==> config.mk <==
export PLATFORM = ihp-sg13g2
export DESIGN_NAME = mc_mem_bridge_flat
export DESIGN_NICKNAME = d
export VERILOG_FILES = /design/src/rtl/mc_mem_bridge_if.sv /design/src/rtl/mc_mem_bridge.sv /design/src/flat_wrapper.sv
export SDC_FILE = /design/constraint.sdc
export NUM_CORES = 1
export LEC_CHECK = 0
export BUFFER_PORTS_ARGS = -buffer_cell sg13g2_buf_2
export CAP_MARGIN = 5
export CELL_PAD_IN_SITES_DETAIL_PLACEMENT = 1
export CELL_PAD_IN_SITES_GLOBAL_PLACEMENT = 1
export CORE_MARGIN = 20
export CORE_UTILIZATION = 40
export DETAILED_ROUTE_END_ITERATION = 10
export PLACE_DENSITY_LB_ADDON = 0.1
export SLEW_MARGIN = 0
export SYNTH_ARGS = -nofsm -noshare
export SYNTH_HDL_FRONTEND = slang
export SYNTH_SLANG_ARGS = --single-unit
==> constraint.sdc <==
create_clock -name CLK -period 1.8 [get_ports CLK]
set_clock_uncertainty 0.15 [all_clocks]
set_input_delay 0.18 -clock CLK [delete_from_list [all_inputs] [get_ports CLK]]
set_output_delay 0.18 -clock CLK [all_outputs]
set_load 0.01 [all_outputs]
==> src/rtl/mc_mem_bridge_if.sv <==
// Bus bundle for mc_mem_bridge: upstream request/response side
// and downstream quadword memory side.
interface mc_mem_bridge_if;
    logic        ACT;
    logic        CMD;
    logic [1:0]  SIZE;
    logic [44:0] ADDRESS;
    logic [31:0] DTo;
    logic        NEXT;
    logic        DRDY;
    logic [31:0] DTi;
    logic        MACT;
    logic        MCMD;
    logic [41:0] MADDR;
    logic [7:0]  MBE;
    logic [63:0] MDTo;
    logic        MNEXT;
    logic        MDRDY;
    logic [63:0] MDTi;

    modport slave (
        input  ACT, CMD, SIZE, ADDRESS, DTo, MNEXT, MDRDY, MDTi,
        output NEXT, DRDY, DTi, MACT, MCMD, MADDR, MBE, MDTo
    );

    modport master (
        output ACT, CMD, SIZE, ADDRESS, DTo, MNEXT, MDRDY, MDTi,
        input  NEXT, DRDY, DTi, MACT, MCMD, MADDR, MBE, MDTo
    );
endinterface

==> src/rtl/mc_mem_bridge.sv <==
// Narrow (8/16/32-bit) request to 64-bit quadword memory bridge
// with in-order request queue and outstanding-read tracking.
module mc_mem_bridge #(
    parameter int QDEPTH = 2,
    parameter int RDEPTH = 4
) (
    input logic            CLK,
    input logic            RESET,
    mc_mem_bridge_if.slave bus
);
    localparam int QAW = (QDEPTH > 1) ? $clog2(QDEPTH) : 1;
    localparam int RAW = (RDEPTH > 1) ? $clog2(RDEPTH) : 1;
    localparam int CW  = $clog2(RDEPTH + 1);

    logic [QAW:0]   q_wr, q_rd;
    logic [QAW-1:0] q_wi, q_ri;
    logic           q_cmd  [QDEPTH];
    logic [41:0]    q_addr [QDEPTH];
    logic [7:0]     q_be   [QDEPTH];
    logic [63:0]    q_data [QDEPTH];
    logic [2:0]     q_lane [QDEPTH];
    logic [1:0]     q_size [QDEPTH];

    logic [RAW:0]   t_wr, t_rd;
    logic [RAW-1:0] t_wi, t_ri;
    logic [2:0]     t_lane [RDEPTH];
    logic [1:0]     t_size [RDEPTH];

    logic [CW-1:0]  cnt;
    logic           q_empty, q_full, push, pop, mact;
    logic           rd_issue, rd_ret;
    logic           ERR_SPUR;
    logic [2:0]     lane;
    logic [7:0]     be;
    logic [63:0]    wdata;
    logic [63:0]    shifted;
    logic [31:0]    rdata;
    logic           drdy_q;
    logic [31:0]    dti_q;

    // Wrap index at depth and flip the extra lap bit.
    function automatic logic [QAW:0] q_inc(input logic [QAW:0] p);
        if (p[QAW-1:0] == QAW'(QDEPTH - 1))
            return {~p[QAW], {QAW{1'b0}}};
        return p + {{QAW{1'b0}}, 1'b1};
    endfunction

    function automatic logic [RAW:0] t_inc(input logic [RAW:0] p);
        if (p[RAW-1:0] == RAW'(RDEPTH - 1))
            return {~p[RAW], {RAW{1'b0}}};
        return p + {{RAW{1'b0}}, 1'b1};
    endfunction

    assign q_wi    = q_wr[QAW-1:0];
    assign q_ri    = q_rd[QAW-1:0];
    assign t_wi    = t_wr[RAW-1:0];
    assign t_ri    = t_rd[RAW-1:0];
    assign q_empty = (q_wr == q_rd);
    assign q_full  = (q_wi == q_ri) && (q_wr[QAW] != q_rd[QAW]);

    assign push     = bus.ACT & ~q_full;
    assign mact     = ~q_empty & (~q_cmd[q_ri] | (cnt < CW'(RDEPTH)));
    assign pop      = mact & bus.MNEXT;
    assign rd_issue = pop & q_cmd[q_ri];
    assign rd_ret   = bus.MDRDY & (cnt != '0);

    assign bus.NEXT  = push;
    assign bus.MACT  = mact;
    assign bus.MCMD  = ~q_empty & q_cmd[q_ri];
    assign bus.MADDR = q_empty ? '0 : q_addr[q_ri];
    assign bus.MBE   = q_empty ? '0 : q_be[q_ri];
    assign bus.MDTo  = q_empty ? '0 : q_data[q_ri];
    assign bus.DRDY  = drdy_q;
    assign bus.DTi   = dti_q;

    always_comb begin
        lane  = bus.ADDRESS[2:0];
        be    = '0;
        wdata = '0;
        unique case (1'b1)
            (bus.SIZE == 2'b00): begin
                lane  = bus.ADDRESS[2:0];
                be    = 8'h01 << lane;
                wdata = {8{bus.DTo[7:0]}};
            end
            (bus.SIZE == 2'b01): begin
                lane  = {bus.ADDRESS[2:1], 1'b0};
                be    = 8'h03 << lane;
                wdata = {4{bus.DTo[15:0]}};
            end
            bus.SIZE[1]: begin
                lane  = {bus.ADDRESS[2], 2'b00};
                be    = 8'h0F << lane;
                wdata = {2{bus.DTo}};
            end
        endcase
    end

    always_comb begin
        shifted = bus.MDTi >> {t_lane[t_ri], 3'b000};
        rdata   = '0;
        unique case (1'b1)
            (t_size[t_ri] == 2'b00): rdata = {24'b0, shifted[7:0]};
            (t_size[t_ri] == 2'b01): rdata = {16'b0, shifted[15:0]};
            t_size[t_ri][1]:         rdata = shifted[31:0];
        endcase
    end

    always_ff @(posedge CLK) begin
        if (push) begin
            q_cmd[q_wi]  <= bus.CMD;
            q_addr[q_wi] <= bus.ADDRESS[44:3];
            q_be[q_wi]   <= be;
            q_data[q_wi] <= wdata;
            q_lane[q_wi] <= lane;
            q_size[q_wi] <= bus.SIZE;
        end
        if (rd_issue) begin
            t_lane[t_wi] <= q_lane[q_ri];
            t_size[t_wi] <= q_size[q_ri];
        end
    end

    always_ff @(posedge CLK or negedge RESET) begin
        if (!RESET) begin
            q_wr     <= '0;
            q_rd     <= '0;
            t_wr     <= '0;
            t_rd     <= '0;
            cnt      <= '0;
            ERR_SPUR <= 1'b0;
            drdy_q   <= 1'b0;
            dti_q    <= '0;
        end else begin
            if (push)     q_wr <= q_inc(q_wr);
            if (pop)      q_rd <= q_inc(q_rd);
            if (rd_issue) t_wr <= t_inc(t_wr);
            if (rd_ret)   t_rd <= t_inc(t_rd);
            if (rd_issue && !rd_ret)
                cnt <= cnt + CW'(1);
            else if (!rd_issue && rd_ret)
                cnt <= cnt - CW'(1);
            if (bus.MDRDY && cnt == '0)
                ERR_SPUR <= 1'b1;
            drdy_q <= rd_ret;
            if (rd_ret)
                dti_q <= rdata;
        end
    end
endmodule

==> src/flat_wrapper.sv <==
// flat-port wrapper written by rule: the top's interface ports become plain ports
module mc_mem_bridge_flat 
#(
    parameter int QDEPTH = 2,
    parameter int RDEPTH = 4
)
  (CLK, RESET, bus_ACT, bus_CMD, bus_SIZE, bus_ADDRESS, bus_DTo, bus_MNEXT, bus_MDRDY, bus_MDTi, bus_NEXT, bus_DRDY, bus_DTi, bus_MACT, bus_MCMD, bus_MADDR, bus_MBE, bus_MDTo);
  mc_mem_bridge_if bus_i ();
  input logic CLK;
  input logic RESET;
  input wire logic [$bits(bus_i.ACT)-1:0] bus_ACT;
  input wire logic [$bits(bus_i.CMD)-1:0] bus_CMD;
  input wire logic [$bits(bus_i.SIZE)-1:0] bus_SIZE;
  input wire logic [$bits(bus_i.ADDRESS)-1:0] bus_ADDRESS;
  input wire logic [$bits(bus_i.DTo)-1:0] bus_DTo;
  input wire logic [$bits(bus_i.MNEXT)-1:0] bus_MNEXT;
  input wire logic [$bits(bus_i.MDRDY)-1:0] bus_MDRDY;
  input wire logic [$bits(bus_i.MDTi)-1:0] bus_MDTi;
  output wire logic [$bits(bus_i.NEXT)-1:0] bus_NEXT;
  output wire logic [$bits(bus_i.DRDY)-1:0] bus_DRDY;
  output wire logic [$bits(bus_i.DTi)-1:0] bus_DTi;
  output wire logic [$bits(bus_i.MACT)-1:0] bus_MACT;
  output wire logic [$bits(bus_i.MCMD)-1:0] bus_MCMD;
  output wire logic [$bits(bus_i.MADDR)-1:0] bus_MADDR;
  output wire logic [$bits(bus_i.MBE)-1:0] bus_MBE;
  output wire logic [$bits(bus_i.MDTo)-1:0] bus_MDTo;
  assign bus_i.ACT = bus_ACT;
  assign bus_i.CMD = bus_CMD;
  assign bus_i.SIZE = bus_SIZE;
  assign bus_i.ADDRESS = bus_ADDRESS;
  assign bus_i.DTo = bus_DTo;
  assign bus_i.MNEXT = bus_MNEXT;
  assign bus_i.MDRDY = bus_MDRDY;
  assign bus_i.MDTi = bus_MDTi;
  assign bus_NEXT = bus_i.NEXT;
  assign bus_DRDY = bus_i.DRDY;
  assign bus_DTi = bus_i.DTi;
  assign bus_MACT = bus_i.MACT;
  assign bus_MCMD = bus_i.MCMD;
  assign bus_MADDR = bus_i.MADDR;
  assign bus_MBE = bus_i.MBE;
  assign bus_MDTo = bus_i.MDTo;
  mc_mem_bridge #(.QDEPTH(QDEPTH), .RDEPTH(RDEPTH)) u_core (.CLK(CLK), .RESET(RESET), .bus(bus_i));
endmodule
==> impl_metrics.yaml, run 1 <==
outcome:
  status: "finished, final reports clean"
clock_tree:
  cts_tree: "done"
  clock_latency_ps: 290
  clockBufferDepth: 3
  htreeDepth: 3
  path_clk_slew_ps: 20
  cts.sinks: 240
  cts_root_buf: "buf_8"
  cts_buffers: 39
timing:
  finalSetupTns_ps: 0
  worst_pin_slew_ps: 334.0
  post-route-min-period_ps: 1693
  max_freq_mhz: 590.5
  rsz0062_at_grt: "true"
  drv_fanout: 0
  setup_violations: 0
  fin_crit_sh: 0.9408
  relSlewSlack: 0.8668
  slew_viol_final: 0
  finalHoldViolCount: 0
  final.setup.worst_slack_ps: 106.6
die:
  fp-row-count: 62
  die_area_um2: 78660
  tap_cells: 0
  initial_core_util: 0.4112
  die_w_um: 280.5
  io_pins: 299
  die_h_um: 280.5
  core-area_um2: 56250
critical_path:
  worst_path_largest_cell_delay_ps: 210
  r2r_start: "u_core.t_rd[0]"
  critPathRequiredTime_ps: 1470
  critPathKind: "flip-flop to output port"
  crit_slowest_cell: "nor2_1"
  path_buf_inv: 3
  cp-end-kind: "output port"
  worstSetupStartpoint: "u_core.q_wr[1]"
  crit_family: "simple AND/OR/NAND/NOR gates"
  cp.arrival_ps: 1360
  crit_fanout: 6
  worstSetupStartpointType: "flip-flop"
  crit_chain: "xnor2_1 > and2_2 > buf_8 > buf_1 > nor2_1 > buf_2"
global_route:
  grt_max_degree: 9
  grt_pass1_wl_um: 81280
  grt_pass1_vias: 11328
  overflow: 0
  antenna_found_initial: 0
  grt_util_all_layers: 0.08871
min_path:
  hold_start: "bus_SIZE[0]"
  worstHoldPathType: "input port to flip-flop"
pwr:
  p_leak_nw: 1688
  p_per_area_nw_per_um2: 928.0
  power.total_w: 0.02792
  ir_worst_vdd_mv: 13.77
yosys:
  syn_area_um2: 23130
  yosysTopAreaCellShare: 0.5084
  syn_avg_cell_area_um2: 19.24
  synthCells: 1202
  synth.area.top_cells: "dfrbpq_1 (51%), mux2_1 (18%), a21oi_1 (5.2%), nor2b_1 (4.5%), nor2_1 (3.7%)"
  yosys.area.top_type: "dfrbpq_1"
  synth_seq_cells: 240
  yosysWarnings: 1
  ys_seq_area_frac: 0.5084
  yosys.cell_types.count: 33
final_layout:
  antenna_cells: 0
  drive_above_1_share: 0.2283
  final_nets: 1980
  layout-area-overhead-vs-synth_pct: 30.09
  finish.utilization: 0.5350
placed_design:
  dp_slack_ps: 131.7
  gp_congestion: 0.5278
  dp_hpwl_um: 44170
  io_buffers: 298
flow_run:
  maxCapViolations: 0
routing:
  drtIter0Drc: 315
  dr.pass1.iters: 6
  drt.antenna.violating_nets: 0
  vias: 9997
  drcViolationCount: 0
  via_per_inst: 5.460
  wl_metal2_um: 29680
  totalWireLength_um: 54800
  drt-wirelength-per-cell_um: 29.93
  wl_metal3_um: 24570
  dr_wl_metal4_um: 546
[final timing paths]
path                                         to  slack (ps)  cells past startpoint
setup reg to reg              u_core.bus.DTi[7]         130                      7
hold / removal              u_core.q_size[1][0]          30                      2
min in group asynchronous    u_core.bus.DTi[27]         350                      2
max in group asynchronous        u_core.q_wr[0]         670                      4
hold reg to reg            u_core.q_data[1][46]         130                      2
setup / recovery                   bus_MDTo[50]         110                      6
[worst register-to-register path, delay by kind of cell (launching register included)]
kind | cells | stage delay (ps)
and+or+nand+nor | 1 | 230
DFF | 1 | 240
AOI/OAI and AO/OA | 3 | 290
buffers and inverters | 2 | 330
muxes | 1 | 320
[layout make-up]
class / count / area [um2]
clock buffer: 41 / 1664
fill: 3641 / 26160
inverter: 22 / 119.8
multi-input combinational: 812 / 9887
sequential: 240 / 11760
tie: 196 / 1422
timing repair buffer: 520 / 5238
[layout by cell type (no fill, tap or decap), types with 4 or more instances in the layout]
master / count
o21ai_1: 45
nor3_2: 5
mux2_1: 224
mux2_2: 7
and2_1: 7
a21oi_1: 132
nand2_1: 49
a221oi_1: 4
inv_1: 22
buf_2: 333
nor2_1: 115
buf_8: 16
xnor2_1: 12
nor2b_1: 115
buf_16: 32
dfrbpq_1: 239
a21o_1: 6
mux4_1: 14
buf_4: 14
or3_2: 4
dlygate4sd3_1: 71
a22oi_1: 54
buf_1: 95
tiehi: 196
nor2_2: 4
[per-stage QoR]
stage          instance area (um2)  hold slack (ps)  cells
2_1_floorplan                24550            112.1   1397
3_3_place_gp                 27170            121.9   1717
3_5_place_dp                 27170            127.4   1717
4_1_cts                      30030            3.543   1830
5_1_grt                      30090            2.131   1831
6_report                     30090            28.09   1831
[cell usage after synthesis]
| master | number |
|---|---|
| a21oi_2 | 1 |
| buf_4 | 19 |
| mux2_2 | 7 |
| or3_1 | 2 |
| a21oi_1 | 132 |
| or3_2 | 4 |
| nand3_1 | 2 |
| inv_1 | 22 |
| nor2_2 | 1 |
| or2_1 | 2 |
| nor2b_1 | 115 |
| and3_1 | 2 |
| a21o_1 | 6 |
| xnor2_1 | 12 |
| and2_1 | 8 |
| tiehi | 1 |
| nand2b_1 | 2 |
| a221oi_1 | 4 |
| buf_2 | 31 |
| dfrbpq_1 | 240 |
| nor3_2 | 5 |
| nor2_1 | 118 |
| nand2_1 | 49 |
| mux2_1 | 224 |
| mux4_1 | 14 |
| nor3_1 | 1 |
| nand3b_1 | 1 |
| a22oi_1 | 54 |
| xor2_1 | 1 |
| buf_16 | 2 |
| buf_8 | 11 |
| buf_1 | 64 |
| o21ai_1 | 45 |
[metal layers]
layer / vias up / global-route usage / part of all wire
Metal3: 67 / 0.1463 / 0.45
Metal1: 5408 / - / -
Metal2: 4522 / 0.2138 / 0.54
Metal4: 0 / 0.001314 / 0.010
Metal5: - / 0 / 0
[registers in the layout, summed over array words and instances, names as in the netlist, 4 cells and up]
name            cells
u_core.bus.DTi     32
u_core.q_lane       6
u_core.q_size       4
u_core.t_size       8
u_core.q_addr      84
u_core.q_be        16
u_core.q_data      64
u_core.t_lane      12
[power by group]
| group | internal (W) | total, W | switching, W |
|---|---|---|---|
| registers | 0.0108 | 0.0116 | 0.000834 |
| clock network | 0.00295 | 0.00452 | 0.00157 |
| logic | 0.00603 | 0.0118 | 0.00578 |
| total | 0.0197 | 0.0279 | 0.00819 |
[repair_timing]
action | 4_1_cts | 5_1_grt
hold endpoints to repair | 128 | 0
setup buffers | 1 | 1
setup endpoints to repair | 83 | 63
resized for setup | 9 | 17
hold buffers | 71 | 0
pin swaps | 0 | 1
[cell families after synthesis]
group / after synthesis / share of synthesized area
AND/OR/NAND/NOR: 312 / 0.1127
XOR/XNOR: 13 / 0.008159
AO/OA/AOI/OAI: 242 / 0.1012
flip-flops: 240 / 0.5084
other: 1 / 0.0003138
multiplexers: 245 / 0.2048
buffers and inverters: 149 / 0.06449
Power figures use the tool's default switching activity.
==> run 2, diff against run 1 <==
--- a/config.mk
+++ b/config.mk
@@ -14,3 +14,3 @@
 export DETAILED_ROUTE_END_ITERATION = 10
-export PLACE_DENSITY_LB_ADDON = 0.1
+export PLACE_DENSITY = 0.82
 export SLEW_MARGIN = 0
--- a/constraint.sdc
+++ b/constraint.sdc
@@ -4,2 +4,2 @@
 set_output_delay 0.18 -clock CLK [all_outputs]
-set_load 0.01 [all_outputs]
+set_load 0.005 [all_outputs]
==> impl_metrics.yaml, run 2 (synthesis results as in run 1) <==
routing:
  wl_metal3_um: 26010
  dr.pass1.iters: 5
  wl_metal2_um: 31780
  drt.antenna.violating_nets: 0
  drt-wirelength-per-cell_um: 32.23
  via_per_inst: 5.727
  dr_wl_metal4_um: 969
  dr.max_layer_used: "Metal4"
  drtIter0Drc: 454
  vias: 10440
  drcViolationCount: 0
  totalWireLength_um: 58760
critical_path:
  r2r_cells: 5
  crit_slowest_cell: "dfrbpq_2"
  critPathKind: "flip-flop to output port"
  critPathRequiredTime_ps: 1470
  worstSetupStartpointType: "flip-flop"
  crit_fanout: 7
  worst_path_largest_cell_delay_ps: 220
  regToRegSetupSlack_ps: 140
  rr_endpoint: "u_core.bus.DTi[9]"
  crit_chain: "buf_4 > buf_2 > buf_1 > buf_1 > nor2b_1 > a21oi_1 > nor2_1 > buf_2"
  cp.arrival_ps: 1360
  r2r_start: "u_core.t_rd[0]"
  cp-end-kind: "output port"
die:
  die_area_um2: 78660
  core-area_um2: 56250
  fp-row-count: 62
  die_w_um: 280.5
  tap_cells: 0
  initial_core_util: 0.4112
  die_h_um: 280.5
  io_pins: 299
timing:
  fin_crit_sh: 0.9362
  relSlewSlack: 0.8143
  final.setup.worst_slack_ps: 114.9
  max_freq_mhz: 593.4
  drv_fanout: 0
  worst_pin_slew_ps: 465.7
  slew_viol_final: 0
  post-route-min-period_ps: 1685
  finalSetupTns_ps: 0
  finalHoldViolCount: 0
  rsz0062_at_grt: "false"
  setup_violations: 0
clock_tree:
  cts_tree: "done"
  clock_latency_ps: 290
  clockBufferDepth: 3
  cts_buffers: 39
  cts_root_buf: "buf_8"
  htreeDepth: 3
  cts.sinks: 240
  path_clk_slew_ps: 30
placed_design:
  gp_congestion: 0.5920
  dp_hpwl_um: 45780
  io_buffers: 298
  dp_slack_ps: 154.7
min_path:
  hold_start: "bus_DTo[18]"
  min_path_cells: 3
  worstHoldPathType: "input port to flip-flop"
  hold_end: "u_core.q_data[0][50]"
final_layout:
  final_nets: 1972
  layout-area-overhead-vs-synth_pct: 29.71
  layout_common_cells: "buf_2 (333), dfrbpq_1 (239), mux2_1 (224), tiehi (196), a21oi_1 (132)"
  largest_register_ffs: 84
  antenna_cells: 0
  layout_commonest_cell: "buf_2"
  drive_above_1_share: 0.2227
  regMostFlops: "u_core.q_addr"
global_route:
  grt_pass1_vias: 11518
  overflow: 0
  antenna_found_initial: 0
  grt_pass1_wl_um: 87250
  grt_util_all_layers: 0.09577
  grt_max_degree: 9
flow_run:
  maxCapViolations: 0
outcome:
  status: "finished, final reports clean"
pwr:
  p_leak_nw: 1686
  p_per_area_nw_per_um2: 915.1
  ir_worst_vdd_mv: 13.31
==> run 2: changes by cell type in the layout (fill, tap and decap cells not counted) <==
cell,change
buf_4,-11
buf_8,+2
buf_1,-2
nor2_1,+3
dlygate4sd3_1,+3
nor2_2,-3
==> run 2: final cells by class <==
cell class	instances	area [um2]
Multi-Input combinational cell	812	9876
Tie cell	196	1422
Timing Repair Buffer	512	5160
Clock buffer	41	1664
Inverter	22	119.8
Fill cell	3629	26250
Sequential cell	240	11760
==> run 2: stage by stage <==
stage	utilization	cells	cell area (um2)	hold WS, ps	power [W]
3_5_place_dp	0.4810	1706	27050	130.2	0.02270
4_1_cts	0.5325	1822	29950	6.446	0.02744
2_1_floorplan	-	1397	24550	112.1	0.01890
6_report	0.5334	1823	30000	32.96	0.02745
5_1_grt	0.5334	1823	30000	7.611	0.02895
3_3_place_gp	0.4810	1706	27050	124.2	0.02228
==> run 2: worst max-delay path by stage <==
stage | startpoint | to | slack (ps) | cells past startpoint
after floorplan | u_core.t_rd[0] | u_core.bus.DTi[6] | 420 | 8
after global placement | u_core.t_rd[0] | u_core.bus.DTi[9] | 210 | 5
after detailed placement | u_core.t_rd[0] | u_core.bus.DTi[9] | 150 | 5
after CTS | u_core.q_rd[0] | bus_MDTo[1] | 2 | 7
after global routing | u_core.q_rd[0] | bus_MADDR[2] | 1 | 8
final | u_core.q_rd[0] | bus_MADDR[0] | 110 | 8
==> run 2: what timing repair did <==
| item | in CTS | in global routing |
|---|---|---|
| setup buffers | 1 | 1 |
| pin swaps | 1 | 1 |
| resized for setup | 12 | 12 |
| hold buffers | 74 | 0 |
| setup endpoints to repair | 96 | 66 |
| endpoints found under the hold margin | 133 | 0 |
==> run 2: critical path: cells and delay by family, from the launching register on <==
kind	cells	cell delay, ps
AO/OA/AOI/OAI	1	90
buffers and inverters	5	630
flip-flops	1	220
AND/OR/NAND/NOR	2	120
==> run 2: metal layers <==
layer,vias up,global-route usage
Metal2,4896,0.2382
Metal5,-,0
Metal4,0,0.001149
Metal3,143,0.1523
Metal1,5401,-
==> run 2: report_power, final <==
part | total [W] | internal (W) | switching [W]
logic | 0.0112 | 0.00587 | 0.00538
registers | 0.0117 | 0.0108 | 0.000937
clock network | 0.00451 | 0.00295 | 0.00156
total | 0.0275 | 0.0196 | 0.00788
==> run 3, diff against run 2 <==
--- a/config.mk
+++ b/config.mk
@@ -14,2 +14,4 @@
 export DETAILED_ROUTE_END_ITERATION = 10
+export GPL_TIMING_DRIVEN = 0
+export MAX_ROUTING_LAYER = Metal4
 export PLACE_DENSITY = 0.82
--- a/constraint.sdc
+++ b/constraint.sdc
@@ -4,2 +4,2 @@
 set_output_delay 0.18 -clock CLK [all_outputs]
-set_load 0.005 [all_outputs]
+set_load 0.02 [all_outputs]
==> impl_metrics.yaml, run 3 (synthesis results as in run 1) <==
outcome:
  status: "finished, final reports clean"
timing:
  drv_fanout: 0
  worst_pin_slew_ps: 320.4
  finalSetupTns_ps: 0
  slew_viol_final: 0
  finalHoldViolCount: 0
  rsz0062_at_grt: "true"
  max_freq_mhz: 575.1
  relSlewSlack: 0.8722
  fin_crit_sh: 0.9660
  post-route-min-period_ps: 1739
  setup_violations: 0
  final.setup.worst_slack_ps: 61.25
routing:
  drt-wirelength-per-cell_um: 36.76
  drtIter0Drc: 690
  totalWireLength_um: 69880
  drcViolationCount: 0
  via_per_inst: 5.976
  drt.antenna.violating_nets: 0
  vias: 11361
  dr.pass1.iters: 5
final_layout:
  fillers: 3556
  finish.utilization: 0.5649
  regArea_um2: 11760
  largest_register_ffs: 84
  layout_commonest_cell: "buf_2"
  fin_cells: 1901
  multi_input_area_um2: 9985
  layout-area-overhead-vs-synth_pct: 37.38
  final_nets: 2050
  drive_above_1_share: 0.2714
  layout_common_cells: "buf_2 (342), dfrbpq_1 (240), mux2_1 (224), tiehi (196), a21oi_1 (126)"
  regMostFlops: "u_core.q_addr"
  antenna_cells: 0
die:
  fp-row-count: 62
  io_pins: 299
  core-area_um2: 56250
  die_area_um2: 78660
  die_h_um: 280.5
  initial_core_util: 0.4112
  die_w_um: 280.5
  tap_cells: 0
clock_tree:
  htreeDepth: 3
  clockBufferDepth: 3
  cts_tree: "done"
  cts_buffers: 39
  clock_latency_ps: 290
  cts_root_buf: "buf_8"
  cts.sinks: 240
  path_clk_slew_ps: 30
critical_path:
  worstSetupStartpointType: "flip-flop"
  crit_family: "buffers and inverters"
  crit_chain: "buf_8 > xnor2_1 > and2_2 > buf_16 > buf_16 > buf_16 > nor2_2 > buf_2 > buf_8"
  crit_slowest_cell: "dfrbpq_1"
  crit_fanout: 8
  cp.arrival_ps: 1410
  path_common_cell: "buf_16"
  cp-end-kind: "output port"
  critPathKind: "flip-flop to output port"
  worst_path_largest_cell_delay_ps: 180
  path_buf_inv: 6
  critPathRequiredTime_ps: 1470
placed_design:
  dp_slack_ps: -405.5
  dp.cells: 1779
  dp_hpwl_um: 53160
  gp_congestion: 0.7473
  io_buffers: 296
min_path:
  worstHoldPathType: "input port to flip-flop"
flow_run:
  maxCapViolations: 0
global_route:
  grt_pass1_vias: 12155
  grt_util_all_layers: 0.1559
  overflow: 0
  antenna_found_initial: 0
  grt_pass1_wl_um: 99940
  grt_max_degree: 9
pwr:
  power.total_w: 0.03235
  p_per_area_nw_per_um2: 1018
  p_leak_nw: 1609
  ir_worst_vdd_mv: 16.23
## run 3: cell count changes in the layout (fill, tap and decap cells not counted), moves of 2 or more
cell / before / now
nor2_2: 1 / 21
a21oi_1: 132 / 126
dlygate4sd3_1: 74 / 72
buf_1: 93 / 89
buf_2: 333 / 342
buf_4: 3 / 38
a21oi_2: 1 / 7
buf_16: 32 / 41
nor2_1: 118 / 98
buf_8: 18 / 49
## run 3: final timing paths
kind	startpoint	to	slack, ps	cells past startpoint
worst min-delay path	bus_ADDRESS[2]	u_core.q_be[1][1]	40	3
min in group asynchronous	RESET	u_core.t_wr[1]	130	2
worst max-delay path	u_core.q_rd[0]	bus_MDTo[55]	60	9
worst max register to register	u_core.q_rd[0]	u_core.q_data[0][58]	70	11
worst min register to register	u_core.q_data[1][52]	u_core.q_data[1][52]	140	2
max in group asynchronous	RESET	u_core.bus.DTi[4]	500	5
## run 3: layer usage
layer	vias to the layer above	GRT usage	routed length (um)
Metal5	-	-	0
Metal4	0	0.001642	2401
Metal3	327	0.1776	30580
Metal2	5476	0.2830	36900
Metal1	5558	-	-
## run 3: repair_timing
action / in CTS / in global routing
hold buffers: 72 / 0
hold endpoints to repair: 128 / 0
setup endpoints to repair: 184 / 178
setup buffers: 5 / 9
pin swaps: 7 / 11
gates resized for setup: 116 / 65
## run 3: worst register-to-register path, stage delays in order (launching register included)
cell and delay, ps:
dfrbpq_1 180, buf_8 80, xnor2_1 110, buf_1 100
a21oi_2 110, and2_1 110, buf_4 130, buf_8 100
buf_4 140, buf_8 100, buf_4 120, mux2_1 180
## run 3: through the flow
step / hold slack [ps] / cell area, um2
finish: 36.44 / 31780
global route: 13.95 / 31780
CTS: 2.712 / 31300
detailed placement: 129.9 / 27850
global placement: 121.2 / 27230
floorplan: 112.1 / 24550
## run 3: area by class of cell
class                   count  area share
inverters                  22    0.003769
plain buffers             122     0.04716
repair buffers            468      0.1677
multi-input cells         812      0.3142
clock buffers              41     0.05236
tie cells                 196     0.04477
flip-flops and latches    240      0.3700
## run 3: power breakdown
| part | switching (W) | internal [W] |
|---|---|---|
| clock network | 0.00162 | 0.00295 |
| registers | 0.000897 | 0.0108 |
| logic | 0.00823 | 0.00789 |
| total | 0.0107 | 0.0216 |
